<file path="config.mk">
export PLATFORM = ihp-sg13g2
export DESIGN_NAME = bpsk_phase_sequencer
export DESIGN_NICKNAME = d
export VERILOG_FILES = /design/src/rtl/bpsk_pkg.sv /design/src/rtl/bpsk_carrier_counter.sv /design/src/rtl/bpsk_phase_sequencer.sv
export SDC_FILE = /design/constraint.sdc
export NUM_CORES = 1
export LEC_CHECK = 0
export ABC_AREA = 0
export BUFFER_PORTS_ARGS = -buffer_cell sg13g2_buf_2
export CAP_MARGIN = 10
export CORE_MARGIN = 20
export CORE_UTILIZATION = 45
export CTS_BUF_LIST = sg13g2_buf_8
export CTS_CLUSTER_SIZE = 7
export DETAILED_ROUTE_END_ITERATION = 8
export GPL_ROUTABILITY_DRIVEN = 1
export PLACE_DENSITY = 0.68
export RECOVER_POWER = 25
export SYNTH_ARGS = -nofsm -noshare
export SYNTH_HDL_FRONTEND = slang
export SYNTH_SLANG_ARGS = --single-unit
</file>
<file path="constraint.sdc">
create_clock -name i_clk -period 2.3 [get_ports i_clk]
set_clock_uncertainty 0.2 [all_clocks]
set_input_delay 0 -clock i_clk [delete_from_list [all_inputs] [get_ports i_clk]]
set_output_delay 0 -clock i_clk [all_outputs]
set_load 0.005 [all_outputs]
</file>
<file path="src/rtl/bpsk_pkg.sv">
// Shared definitions for the BPSK phase sequencer and the sine table it drives.
//   DATA_WIDTH       phase index width (shared with wave_table_sine)
//   SINE_RESOLUTION  samples per half carrier period
//   PHASE_PERIOD     samples per full carrier period
package bpsk_pkg;

  localparam int DATA_WIDTH      = 8;
  localparam int SINE_RESOLUTION = 8;
  localparam int PHASE_PERIOD    = 2 * SINE_RESOLUTION;

  typedef enum logic [1:0] {
    IDLE     = 2'd0,
    PREAMBLE = 2'd1,
    DATA     = 2'd2
  } bpsk_seq_state_t;

  // Carrier step plus an optional half-period offset, folded back into one
  // period with a single conditional subtract.
  function automatic logic [DATA_WIDTH-1:0] phase_of(input logic [DATA_WIDTH-1:0] step,
                                                     input logic                  offset);
    logic [DATA_WIDTH:0] sum;
    sum = {1'b0, step} + (offset ? (DATA_WIDTH+1)'(SINE_RESOLUTION) : '0);
    if (sum >= (DATA_WIDTH+1)'(PHASE_PERIOD))
      sum = sum - (DATA_WIDTH+1)'(PHASE_PERIOD);
    return sum[DATA_WIDTH-1:0];
  endfunction

endpackage

</file>
<file path="src/rtl/bpsk_carrier_counter.sv">
// Carrier timing chain: clock divider -> phase step -> carrier period count.
// Ports:
//   i_clk, i_reset   clock, synchronous active-high reset
//   i_run            advance the chain this cycle (held at zero otherwise)
//   o_step_nxt       step value the chain will hold after this edge
//   o_sym_end        current cycle is the last clock of a symbol
//   o_sym_end_nxt    next cycle will be the last clock of a symbol
module bpsk_carrier_counter
  import bpsk_pkg::*;
#(
  parameter int DIVIDER         = 4,
  parameter int PERIODS_PER_BIT = 2
) (
  input  logic                  i_clk,
  input  logic                  i_reset,
  input  logic                  i_run,
  output logic [DATA_WIDTH-1:0] o_step_nxt,
  output logic                  o_sym_end,
  output logic                  o_sym_end_nxt
);

  localparam int DIV_W = (DIVIDER > 1) ? $clog2(DIVIDER) : 1;
  localparam int PER_W = (PERIODS_PER_BIT > 1) ? $clog2(PERIODS_PER_BIT) : 1;
  localparam logic [DIV_W-1:0]      DIV_MAX  = DIV_W'(DIVIDER - 1);
  localparam logic [DATA_WIDTH-1:0] STEP_MAX = DATA_WIDTH'(PHASE_PERIOD - 1);
  localparam logic [PER_W-1:0]      PER_MAX  = PER_W'(PERIODS_PER_BIT - 1);

  logic [DIV_W-1:0]      r_div_cnt,    w_div_nxt;
  logic [DATA_WIDTH-1:0] r_step,       w_step_nxt;
  logic [PER_W-1:0]      r_period_cnt, w_period_nxt;

  // All three counters wrap together at a symbol end, so a running chain
  // rolls straight into the next symbol with no idle cycle.
  always_comb begin
    w_div_nxt    = r_div_cnt;
    w_step_nxt   = r_step;
    w_period_nxt = r_period_cnt;
    if (i_run) begin
      if (r_div_cnt == DIV_MAX) begin
        w_div_nxt = '0;
        if (r_step == STEP_MAX) begin
          w_step_nxt   = '0;
          w_period_nxt = (r_period_cnt == PER_MAX) ? '0 : r_period_cnt + PER_W'(1);
        end else begin
          w_step_nxt = r_step + DATA_WIDTH'(1);
        end
      end else begin
        w_div_nxt = r_div_cnt + DIV_W'(1);
      end
    end
  end

  always_ff @(posedge i_clk) begin
    if (i_reset) begin
      r_div_cnt    <= '0;
      r_step       <= '0;
      r_period_cnt <= '0;
    end else begin
      r_div_cnt    <= w_div_nxt;
      r_step       <= w_step_nxt;
      r_period_cnt <= w_period_nxt;
    end
  end

  assign o_step_nxt    = w_step_nxt;
  assign o_sym_end     = (r_div_cnt == DIV_MAX) && (r_step == STEP_MAX) && (r_period_cnt == PER_MAX);
  assign o_sym_end_nxt = (w_div_nxt == DIV_MAX) && (w_step_nxt == STEP_MAX) && (w_period_nxt == PER_MAX);

endmodule

</file>
<file path="src/rtl/bpsk_phase_sequencer.sv">
// BPSK phase sequencer: accepts serial bits over valid/ready, sends an
// unmodulated preamble, then steps the sine-table phase index, adding a
// half-period offset for every 1 bit.
// Ports:
//   i_clk, i_reset     clock, synchronous active-high reset
//   i_bit_valid/data/last, o_bit_ready   bit source handshake
//   o_phase            sine table index (registered)
//   o_active           carrier being transmitted (registered)
//   o_symbol_strobe    last clock of every symbol (registered)
//   o_underrun         frame aborted for lack of data (registered pulse)
//
// state    | meaning
// IDLE     | no carrier, phase 0, counters 0, ready for first bit
// PREAMBLE | carrier with zero offset, first bit held in cur_bit
// DATA     | carrier with offset of cur_bit
module bpsk_phase_sequencer
  import bpsk_pkg::*;
#(
  parameter int DIVIDER          = 4,
  parameter int PERIODS_PER_BIT  = 2,
  parameter int PREAMBLE_SYMBOLS = 4
) (
  input  logic                  i_clk,
  input  logic                  i_reset,
  input  logic                  i_bit_valid,
  input  logic                  i_bit_data,
  input  logic                  i_bit_last,
  output logic                  o_bit_ready,
  output logic [DATA_WIDTH-1:0] o_phase,
  output logic                  o_active,
  output logic                  o_symbol_strobe,
  output logic                  o_underrun
);

  localparam int PRE_W = (PREAMBLE_SYMBOLS > 1) ? $clog2(PREAMBLE_SYMBOLS) : 1;
  localparam logic [PRE_W-1:0] PRE_LAST =
    PRE_W'((PREAMBLE_SYMBOLS > 0) ? PREAMBLE_SYMBOLS - 1 : 0);

  bpsk_seq_state_t       r_state, w_state_nxt;
  logic                  r_cur_bit, w_bit_nxt;
  logic                  r_cur_last, w_last_nxt;
  logic [PRE_W-1:0]      r_pre_cnt, w_pre_nxt;
  logic                  w_underrun_nxt;
  logic [DATA_WIDTH-1:0] r_phase;
  logic                  r_active, r_symbol_strobe, r_underrun;
  logic [DATA_WIDTH-1:0] w_step_nxt;
  logic                  w_sym_end, w_sym_end_nxt;

  bpsk_carrier_counter #(
    .DIVIDER         (DIVIDER),
    .PERIODS_PER_BIT (PERIODS_PER_BIT)
  ) u_carrier_counter (
    .i_clk         (i_clk),
    .i_reset       (i_reset),
    .i_run         (r_state != IDLE),
    .o_step_nxt    (w_step_nxt),
    .o_sym_end     (w_sym_end),
    .o_sym_end_nxt (w_sym_end_nxt)
  );

  // Ready is a function of state and counters only, never of valid.
  assign o_bit_ready = (r_state == IDLE) ||
                       ((r_state == DATA) && w_sym_end && !r_cur_last);

  always_comb begin
    w_state_nxt    = r_state;
    w_bit_nxt      = r_cur_bit;
    w_last_nxt     = r_cur_last;
    w_pre_nxt      = r_pre_cnt;
    w_underrun_nxt = 1'b0;
    case (r_state)
      IDLE: begin
        if (i_bit_valid) begin
          w_bit_nxt   = i_bit_data;
          w_last_nxt  = i_bit_last;
          w_pre_nxt   = '0;
          w_state_nxt = (PREAMBLE_SYMBOLS > 0) ? PREAMBLE : DATA;
        end
      end
      PREAMBLE: begin
        if (w_sym_end) begin
          if (r_pre_cnt == PRE_LAST) begin
            w_pre_nxt   = '0;
            w_state_nxt = DATA;
          end else begin
            w_pre_nxt = r_pre_cnt + PRE_W'(1);
          end
        end
      end
      DATA: begin
        if (w_sym_end) begin
          if (r_cur_last) begin
            w_state_nxt = IDLE;
          end else if (i_bit_valid) begin
            w_bit_nxt  = i_bit_data;
            w_last_nxt = i_bit_last;
          end else begin
            w_underrun_nxt = 1'b1;
            w_state_nxt    = IDLE;
          end
        end
      end
      default: w_state_nxt = IDLE;
    endcase
  end

  // Outputs are registered from next-cycle values so that they line up with
  // the counters: the sample for a given step appears in the same cycle the
  // counters hold that step.
  always_ff @(posedge i_clk) begin
    if (i_reset) begin
      r_state         <= IDLE;
      r_cur_bit       <= 1'b0;
      r_cur_last      <= 1'b0;
      r_pre_cnt       <= '0;
      r_phase         <= '0;
      r_active        <= 1'b0;
      r_symbol_strobe <= 1'b0;
      r_underrun      <= 1'b0;
    end else begin
      r_state         <= w_state_nxt;
      r_cur_bit       <= w_bit_nxt;
      r_cur_last      <= w_last_nxt;
      r_pre_cnt       <= w_pre_nxt;
      r_active        <= (w_state_nxt != IDLE);
      r_phase         <= (w_state_nxt == IDLE) ? '0 :
                         phase_of(w_step_nxt, w_bit_nxt && (w_state_nxt == DATA));
      r_symbol_strobe <= w_sym_end_nxt && (w_state_nxt != IDLE);
      r_underrun      <= w_underrun_nxt;
    end
  end

  assign o_phase         = r_phase;
  assign o_active        = r_active;
  assign o_symbol_strobe = r_symbol_strobe;
  assign o_underrun      = r_underrun;

endmodule

</file>
==> results.md, run 1 <==
- HP Class: flop to flop
- Final Hold Vio Count: 0
- Hold Slack: 0.120 ns
- Share of layout cells above drive strength 1: 7.76%
- Footprint of the multi-input gates: 1320 sq um
- CTS buffer count: 5
- First-pass GRT wire length: 7360 um
- Wire length on Metal4: 162 um
- Placed inst area: 3120 sq um
- Pleak: 180 nW
- Peak supply drop: 4.58 mV
- Die Wd: 120 um
- Final instance area: 3290 sq um
- GR Util All Layers: 4.63%
- Finish-stage setup viols: 0
- Post-synthesis sequential element count: 28
- Grt ovf: 0
- # rows: 20
- Fmax: 516 MHz
- Most used cell, CP: nand4_1
- Unrepaired setup endpoints after global routing: no
- Setup crit end kind: flop
- Worst EP required: 2.12 ns
- Post-DP HPWL: 3600 um
- Port Buffer Count: 16
- CTS Buffer Depth: 2
- Fin crit share: 84.3%
- Number of global-route vias before repair: 1284
- Syn avg cell area: 17.2 sq um
- Final slew viol count: 0
- Setup_tns: 0 ns
- WL Metal2: 2470 um
- Crit path cell chain: nand4_1 > nor4_2 > nand4_1 > a221oi_1 > buf_1 > o21ai_1 > a21oi_1
- WL Metal3: 1850 um
- Area delta synth->final: 15.3%
- Routed via count: 1267
- Power Total: 0.980 mW
- Max Cap Viol: 0
- Cts hold-fix bufs: 4
- Crit Path Category: flop to flop
- Seq. cell area: 1370 sq um
- Drt first pass iters: 4
- Fill cell count: 344
- Post-synth cell types: 35
- RePlAce Congestion: 0.471
- Avg WL per Cell: 20.5 um
- Post-route ant nets: 0
- CTS Sinks: 28
- Vias per std cell: 5.79
- Placed Cells: 210
- Gate count of the mapped netlist: 166
- Sequential share of the synthesized area: 48.1%
- Worst slew margin: 84.5%
- Final Non-Filler Cells: 219
- Worst EP arrival: 1.76 ns
- Core area: 5990 sq um
- Htree depth: 2
- Final net count: 226
- Root buffer cell: buf_8
- R2R cell count: 7
- Tap cells: 0
- Total Wirelength: 4480 um
- Delay of the slowest critical-path stage: 0.38 ns
- Die H: 120 um
- Largest net degree at the start of global routing: 9
- Drt first-iter violations: 62
- Worst setup SP type: flop
- Warnings from Yosys: 1
- Initial antenna violation count: 0
- Status: complete, no violations
- Power Dens Cells: 298 nW/um^2
- Reg2Reg Setup Slack: 0.36 ns
- Mapped Area: 2850 sq um
- Die area: 14300 sq um
- Cells on Worst Hold Path: 2
- DRC: 0
- Clock-pin slew on the worst setup and hold paths: 0.03 ns
- Post-cts resize count: 0
- IO Count: 17
- Clock period minus worst slack: 1.94 ns
- Slowest cell on the critical path: a221oi_1
- Setup bufs post-CTS: 0
- CTS tree: done
- Antenna diodes: 0
- CP max FO: 6
- Max-fanout violation count: 0
- Insertion delay to the later sink of the worst-skew pair: 0.14 ns
- Initial Utilization: 47.6%
- Worst-Margin Slew: 0.388 ns
-- registers in the layout (all words and copies together), names as in the netlist, 2 cells and up --
register	count
o_phase	8
r_pre_cnt	2
r_state	2
u_carrier_counter.r_div_cnt	2
u_carrier_counter.r_step	8
-- logic make-up (layout without fill, tap and decap cells) --
group	count (synthesis)	count (layout)	share of synthesized area, %
AOI/OAI and AO/OA	27	27	9.41
xor gates and xnor gates	11	11	5.60
and+or+nand+nor	82	82	27.9
other	1	28	0.254
muxes	5	5	3.18
buffers and inverters	12	38	5.53
DFF	28	28	48.1
-- routing by layer --
metal / vias to the layer above / share of wire, % / track usage [%]
Metal4: 0 / 3.6 / 0
Metal2: 564 / 55 / 12.5
Metal1: 676 / - / -
Metal5: - / 0 / 0
Metal3: 27 / 41 / 6.76
-- worst max-delay path, delay by kind of cell (launching register included) --
| family | cells | cell delay [ns] |
|---|---|---|
| compound gates | 3 | 0.54 |
| buf+inv | 1 | 0.16 |
| flops | 1 | 0.22 |
| simple gates | 3 | 0.68 |
-- cell usage in the layout (no fill, tap or decap), types with 4 or more instances in the layout --
master         count
a21o_1             4
a21oi_1           11
and2_1             7
buf_1             20
buf_2              6
buf_8              5
dfrbpq_1          28
dlygate4sd3_1      4
mux2_1             5
nand2_1            7
nand4_1            7
nor2_1            20
nor2b_1           12
nor3_1             4
o21ai_1            9
tiehi             28
xnor2_1            7
xor2_1             4
-- cells in the mapped netlist, drive strengths merged --
cell type,number,area (sq um)
a221oi,1,14.5
dfrbpq,28,1370
xor2,4,58.1
nand3,3,27.2
a21o,4,50.8
buf,9,142
nand2,7,50.8
nand3b,2,25.4
xnor2,7,102
nor3,5,52.6
or2,4,38.1
tiehi,1,7.26
inv,3,16.3
a22oi,2,21.7
o21ai,9,81.6
nand2b,2,18.1
a21oi,11,99.8
nor2b,12,109
and2,7,63.5
nor2,20,145
mux2,5,90.7
or3,4,52.6
and4,1,14.5
nor4,3,54.4
nand4,7,76.2
or4,2,30.8
and3,3,38.1
-- final timing paths --
kind,startpoint,endpoint
worst min register to register,r_cur_last,r_cur_last
worst max-delay path,u_carrier_counter.r_step[2],o_phase[6]
worst min-delay path,r_cur_last,r_cur_last
worst max register to register,u_carrier_counter.r_step[2],o_phase[6]
-- power breakdown --
group	switching, mW	total [mW]	internal (mW)
Sequential	0.00400	0.672	0.668
Clock	0.110	0.271	0.161
Combinational	0.0214	0.0373	0.0158
Total	0.136	0.980	0.844
-- cell type report --
| class | count | area share (%) |
|---|---|---|
| timing repair buffer | 30 | 8.05 |
| tie | 28 | 6.18 |
| inverter | 3 | 0.496 |
| multi-input combinational | 125 | 40.0 |
| clock buffer | 5 | 3.59 |
| sequential | 28 | 41.7 |
-- stage by stage --
step	setup WS (ns)	utilization, %
after floorplan	0.635	-
after global placement	0.473	52.2
after detailed placement	0.415	52.2
after CTS	0.395	55.2
after global routing	0.239	54.9
final	0.360	54.9
No activity file was read; power rests on OpenSTA's default activity.
==> run 2, diff against run 1 <==
- ABC_AREA: 0 -> 1
- clock period: 2.3 -> 1.8 ns (I/O delays scaled with it)
==> run 2 against run 1 <==
Against the previous run:
- the flow now finishes with violations (negative setup slack)
- via count is 4.6% higher
- sequential power is 28% higher
- non-clock buffer count is 30 higher
- total power is 28% higher
- setup slack worse by 0.42 ns
- largest power group unchanged
- highest routed layer unchanged
==> results.md, run 2 <==
- Die area: 13800 sq um
- Clock period minus worst slack: 1.86 ns
- Cells on Worst Hold Path: 7
- Sequential share of the synthesized area: 50.7%
- HP Class: input port to flop
- Worst setup SP type: flop
- Initial Utilization: 48.7%
- Largest net degree at the start of global routing: 9
- Unrepaired setup endpoints after global routing: yes
- Tap cells: 0
- Seq. cell area: 1380 sq um
- IO Count: 17
- CTS tree: done
- Share of the synthesized area in the top cell type: 50.7%
- Initial antenna violation count: 0
- CP max FO: 3
- Drt first-iter violations: 76
- Failing checks: negative setup slack
- Setup_tns: -0.165 ns
- Yosys top cell by area: dfrbpq_1
- Pleak: 144 nW
- First-pass GRT wire length: 7520 um
- Final setup margin: -0.0558 ns
- Fin crit share: 103%
- Warnings from Yosys: 1
- Avg WL per Cell: 16.1 um
- Die Wd: 118 um
- Power Dens Cells: 357 nW/um^2
- GR Util All Layers: 4.76%
- Final Hold Vio Count: 0
- Gate count of the mapped netlist: 184
- Htree depth: 2
- Finish-stage setup viols: 4
- Port Buffer Count: 16
- Worst-Margin Slew: 0.175 ns
- Antenna diodes: 0
- Vias per std cell: 4.84
- Post-synthesis sequential element count: 28
- Drt first pass iters: 4
- Commonest cells in the netlist: nand2_1 (33), dfrbpq_1 (28), nor2_1 (26)
- Setup crit end kind: flop
- Root buffer cell: buf_8
- Most instantiated library cell after synthesis: nand2_1
- RePlAce Congestion: 0.476
- Worst Hold Path EP: r_cur_bit
- DRC: 0
- Mapped Area: 2700 sq um
- Footprint of the multi-input gates: 1200 sq um
- Post-placement setup slack: -0.0127 ns
- Peak supply drop: 5.35 mV
- Worst slew margin: 93.0%
- Core area: 5550 sq um
- Fmax: 539 MHz
- Routed via count: 1325
- R2R cell count: 18
- Reg2Reg Setup Slack: -0.06 ns
- Max-fanout violation count: 0
- Fill cell count: 299
- Die H: 118 um
- Area contributors post-synth: dfrbpq_1 (51%), nand2_1 (8.9%), nor2_1 (7.0%)
- Synth Flop Type: dfrbpq_1
- Crit Path Category: flop to flop
- Min-delay src: i_bit_data
- Final slew viol count: 0
- Post-synth cell types: 20
- Final net count: 281
- Worst EP arrival: 1.66 ns
- Most frequent cells in the layout: buf_1 (44), nand2_1 (30), tiehi (28)
- # rows: 19
- RR Startpoint: u_carrier_counter.r_step[3]
- RR Endpoint: o_phase[3]
- Status: finished, violations left
- Max Cap Viol: 0
- Area delta synth->final: 30.3%
- CTS Sinks: 28
- Post-DP HPWL: 3290 um
- Grt ovf: 0
- Insertion delay to the later sink of the worst-skew pair: 0.14 ns
- CTS buffer count: 5
- Most common cell after layout, fill and taps aside: buf_1
- Clock-pin slew on the worst setup and hold paths: 0.03 ns
- Syn avg cell area: 14.7 sq um
- Total Wirelength: 4400 um
- Number of global-route vias before repair: 1386
- Worst EP required: 1.61 ns
- Post-route ant nets: 0
- Share of layout cells above drive strength 1: 18.6%
- CTS Buffer Depth: 2
==> run 2: logic make-up (layout without fill, tap and decap cells) <==
kind of cell | after synthesis | count (layout) | share of synthesized area [%]
and+or+nand+nor | 108 | 108 | 34.4
DFF | 28 | 28 | 50.7
buffers and inverters | 25 | 88 | 5.44
AOI/OAI and AO/OA | 13 | 13 | 4.36
xor gates and xnor gates | 9 | 9 | 4.83
other | 1 | 28 | 0.268
==> run 2: worst max-delay path, cell delays in order (launching register included) <==
cell,delay (ns)
dfrbpq_2,0.19
inv_2,0.03
nor2_2,0.04
nand3_1,0.14
nor2_2,0.12
buf_2,0.10
nand3_1,0.07
nand3_1,0.08
nand2_2,0.07
nand3_1,0.06
buf_2,0.09
buf_1,0.07
buf_1,0.07
buf_1,0.07
buf_1,0.07
buf_1,0.07
buf_1,0.07
inv_1,0.03
nor3_1,0.08
==> run 2: timing repair <==
action,4_1_cts,5_1_grt
resized for setup,2,7
hold endpoints to repair,9,0
hold buffers,4,0
pin swaps,4,4
gates cloned,0,0
setup endpoints to repair,3,6
setup buffers,11,3
==> run 2: where the power goes <==
| part | total (mW) | switching (mW) | internal, mW |
|---|---|---|---|
| clock | 0.345 | 0.140 | 0.205 |
| sequential | 0.860 | 0.00476 | 0.855 |
| combinational | 0.0526 | 0.0327 | 0.0199 |
==> run 2: layer usage <==
layer / wire (um) / up-vias / global-route usage, %
Metal1: - / 746 / -
Metal2: 2380 / 546 / 12.1
Metal3: 1860 / 33 / 7.53
Metal4: 158 / 0 / 0
Metal5: 0 / - / 0
==> run 2: layout make-up <==
class / instances / area share [%]
Clock buffer: 5 / 3.35
Inverter: 23 / 3.76
Multi-Input combinational cell: 130 / 33.9
Sequential cell: 28 / 39.0
Tie cell: 28 / 5.77
Timing Repair Buffer: 60 / 14.2
==> run 2: worst max-delay path by stage <==
stage,slack (ns),cells after the start,from,endpoint
after global placement,0.02,17,r_state[0],o_phase[6]
after CTS,-0.0007,17,u_carrier_counter.r_step[3],o_phase[5]
after detailed placement,-0.01,16,u_carrier_counter.r_step[5],o_phase[6]
after floorplan,0.08,16,u_carrier_counter.r_step[3],o_phase[5]
final,-0.06,18,u_carrier_counter.r_step[3],o_phase[3]
after global routing,-0.24,17,u_carrier_counter.r_step[3],o_phase[6]
==> run 2: stage by stage <==
step / utilization (%) / hold WS [ns] / total power [mW] / area, sq um / cells
finish: 63.5 / 0.0382 / 1.26 / 3520 / 274
global route: 63.5 / 0.0619 / 1.30 / 3520 / 274
CTS: 63.0 / 0.0292 / 1.27 / 3500 / 271
detailed placement: 58.2 / -0.0530 / 0.913 / 3230 / 251
global placement: 58.2 / -0.0547 / 0.913 / 3230 / 251
floorplan: - / -0.141 / 0.896 / 2900 / 211
==> run 3, diff against run 2 <==
- SYNTH_HIERARCHICAL: not set -> 1
==> run 3 against run 2 <==
Against the previous run:
- the run now ends clean
- global-route usage is essentially flat
- first-iteration DRC count decreased by 46%
- synthesized area is 3.4% lower
- register-to-register slack improved by 0.13 ns
==> results.md, run 3 <==
- Syn avg cell area: 15.0 sq um
- Post-placement setup slack: 0.0626 ns
- Total Wirelength: 4360 um
- Comb power frac: 4.6%
- Number of global-route vias before repair: 1245
- # rows: 19
- Die area: 13500 sq um
- Initial Utilization: 48.0%
- Post-DP HPWL: 3500 um
- Max-fanout violation count: 0
- Die H: 116 um
- Clock-pin slew on the worst setup and hold paths: 0.03 ns
- Yosys top cell by area: dfrbpq_1
- Htree depth: 2
- Setup crit end kind: flop
- Power Dens Cells: 393 nW/um^2
- Final setup margin: 0.0737 ns
- Cells on Worst Hold Path: 7
- Worst slew margin: 92.3%
- Share of the synthesized area in the top cell type: 52.5%
- Antenna diodes: 0
- Drt first-iter violations: 41
- Pint: 1.08 mW
- Final net count: 245
- Clock period minus worst slack: 1.73 ns
- Final Hold Vio Count: 0
- IO Count: 17
- Avg WL per Cell: 18.3 um
- Worst-Margin Slew: 0.194 ns
- RePlAce Congestion: 0.526
- Mapped Area: 2610 sq um
- Core area: 5450 sq um
- Largest net degree at the start of global routing: 9
- Worst EP required: 1.62 ns
- Placed Cells: 224
- Synth Flop Type: dfrbpq_1
- Post-synth cell types: 22
- Fin crit share: 95.9%
- Area delta synth->final: 23.6%
- Status: complete, no violations
- Setup_tns: 0 ns
- Post-synthesis sequential element count: 28
- Pleak: 149 nW
- Fill cell count: 321
- Tap cells: 0
- CTS Buffer Depth: 2
- Sequential share of power: 67.7%
- DRC: 0
- Root buffer cell: buf_8
- Commonest cells in the netlist: dfrbpq_1 (28), nand2_1 (28), inv_1 (21)
- Routed via count: 1217
- Warnings from Yosys: 4
- Insertion delay to the later sink of the worst-skew pair: 0.15 ns
- Post-route ant nets: 0
- Finish-stage setup viols: 0
- R2R cell count: 13
- Switch share: 14.9%
- Worst setup SP type: flop
- Initial antenna violation count: 0
- Drt first pass iters: 4
- Gate count of the mapped netlist: 174
- Crit Path Category: flop to flop
- GR Util All Layers: 4.79%
- CTS Sinks: 28
- Sequential share of the synthesized area: 52.5%
- Final Non-Filler Cells: 238
- CTS tree: done
- Peak supply drop: 2.74 mV
- CP max FO: 6
- Worst EP arrival: 1.55 ns
- Most common cell after layout, fill and taps aside: tiehi
- First-pass GRT wire length: 7210 um
- Max Cap Viol: 0
- HP Class: input port to flop
- CTS buffer count: 5
- Most frequent cells in the layout: tiehi (28), nand2_1 (26), dfrbpq_1 (26)
- Die Wd: 116 um
- Net switching power: 0.190 mW
- Final slew viol count: 0
- Fmax: 579 MHz
- Port Buffer Count: 16
- Area contributors post-synth: dfrbpq_1 (53%), nand2_1 (7.8%), nor2_2 (4.6%)
- Vias per std cell: 5.11
- Share of layout cells above drive strength 1: 18.9%
- Clock share of power: 27.7%
- Grt ovf: 0
run 3: cell types whose count changed after synthesis, sizes merged, moves of 3 or more:
cell	previous run	this run
nand2	41	31
nor2	35	25
inv	23	30
xnor2	7	3
and2	1	4
nand4	2	5
run 3: worst max-delay path: stages, from the launching register on:
cell	delay, ns
dfrbpq_2	0.22
nor2_2	0.06
inv_4	0.05
nand2_2	0.07
nor3_2	0.15
nand3_1	0.16
nor2_2	0.09
nand3_1	0.13
nand2_1	0.11
inv_1	0.07
nor2_1	0.08
nand2_1	0.09
nand2_2	0.05
o21ai_1	0.06
run 3: layout make-up:
| type | count | area, sq um | share of cell area (%) |
|---|---|---|---|
| flip-flops and latches | 28 | 1380 | 42.6 |
| multi-input cells | 114 | 1060 | 32.9 |
| repair buffers | 33 | 281 | 8.71 |
| tie cells | 28 | 203 | 6.29 |
| inverters | 30 | 191 | 5.90 |
| clock buffers | 5 | 118 | 3.65 |
run 3: kinds of logic after synthesis:
group                  synth area share (%)
AND/OR/NAND/NOR                        31.6
buffers and inverters                  7.15
other                                 0.556
AO/OA/AOI/OAI                          4.86
XOR/XNOR                               3.33
flip-flops                             52.5
run 3: per-stage QoR:
| step | utilization, % | cell area, sq um | total power, mW | hold WS [ns] |
|---|---|---|---|---|
| floorplan | - | 2800 | 0.900 | -0.147 |
| global placement | 55.2 | 3000 | 0.917 | -0.0262 |
| detailed placement | 55.2 | 3000 | 0.918 | -0.0206 |
| CTS | 58.2 | 3170 | 1.28 | 0.0386 |
| global route | 59.3 | 3230 | 1.31 | 0.0762 |
| finish | 59.3 | 3230 | 1.27 | 0.0673 |
run 3: power groups by stage:
| stage | sequential, mW | clock (mW) | combinational, mW |
|---|---|---|---|
| after floorplan | 0.867 | 0 | 0.0332 |
| after global placement | 0.868 | 0 | 0.0492 |
| after detailed placement | 0.868 | 0 | 0.0502 |
| after CTS | 0.860 | 0.363 | 0.0542 |
| after global routing | 0.859 | 0.385 | 0.0660 |
| final | 0.859 | 0.352 | 0.0585 |
run 3: path summary, 6_finish.rpt:
| kind | startpoint | end | slack, ns |
|---|---|---|---|
| max | r_state[1] | o_phase[4] | 0.07 |
| min | i_bit_data | r_cur_bit | 0.07 |
| max reg2reg | r_state[1] | o_phase[4] | 0.07 |
| min reg2reg | r_pre_cnt[1] | r_pre_cnt[1] | 0.11 |
run 3: per-layer routing:
layer / wire length (um) / global-route usage [%]
Metal5: 0 / 0
Metal4: 96 / 0
Metal3: 1800 / 7.32
Metal2: 2460 / 12.5
run 3: repair_timing:
item,CTS,global route
resized for setup,0,9
hold buffers,3,0
setup endpoints to repair,0,5
setup buffers,0,6
endpoints found under the hold margin,9,0
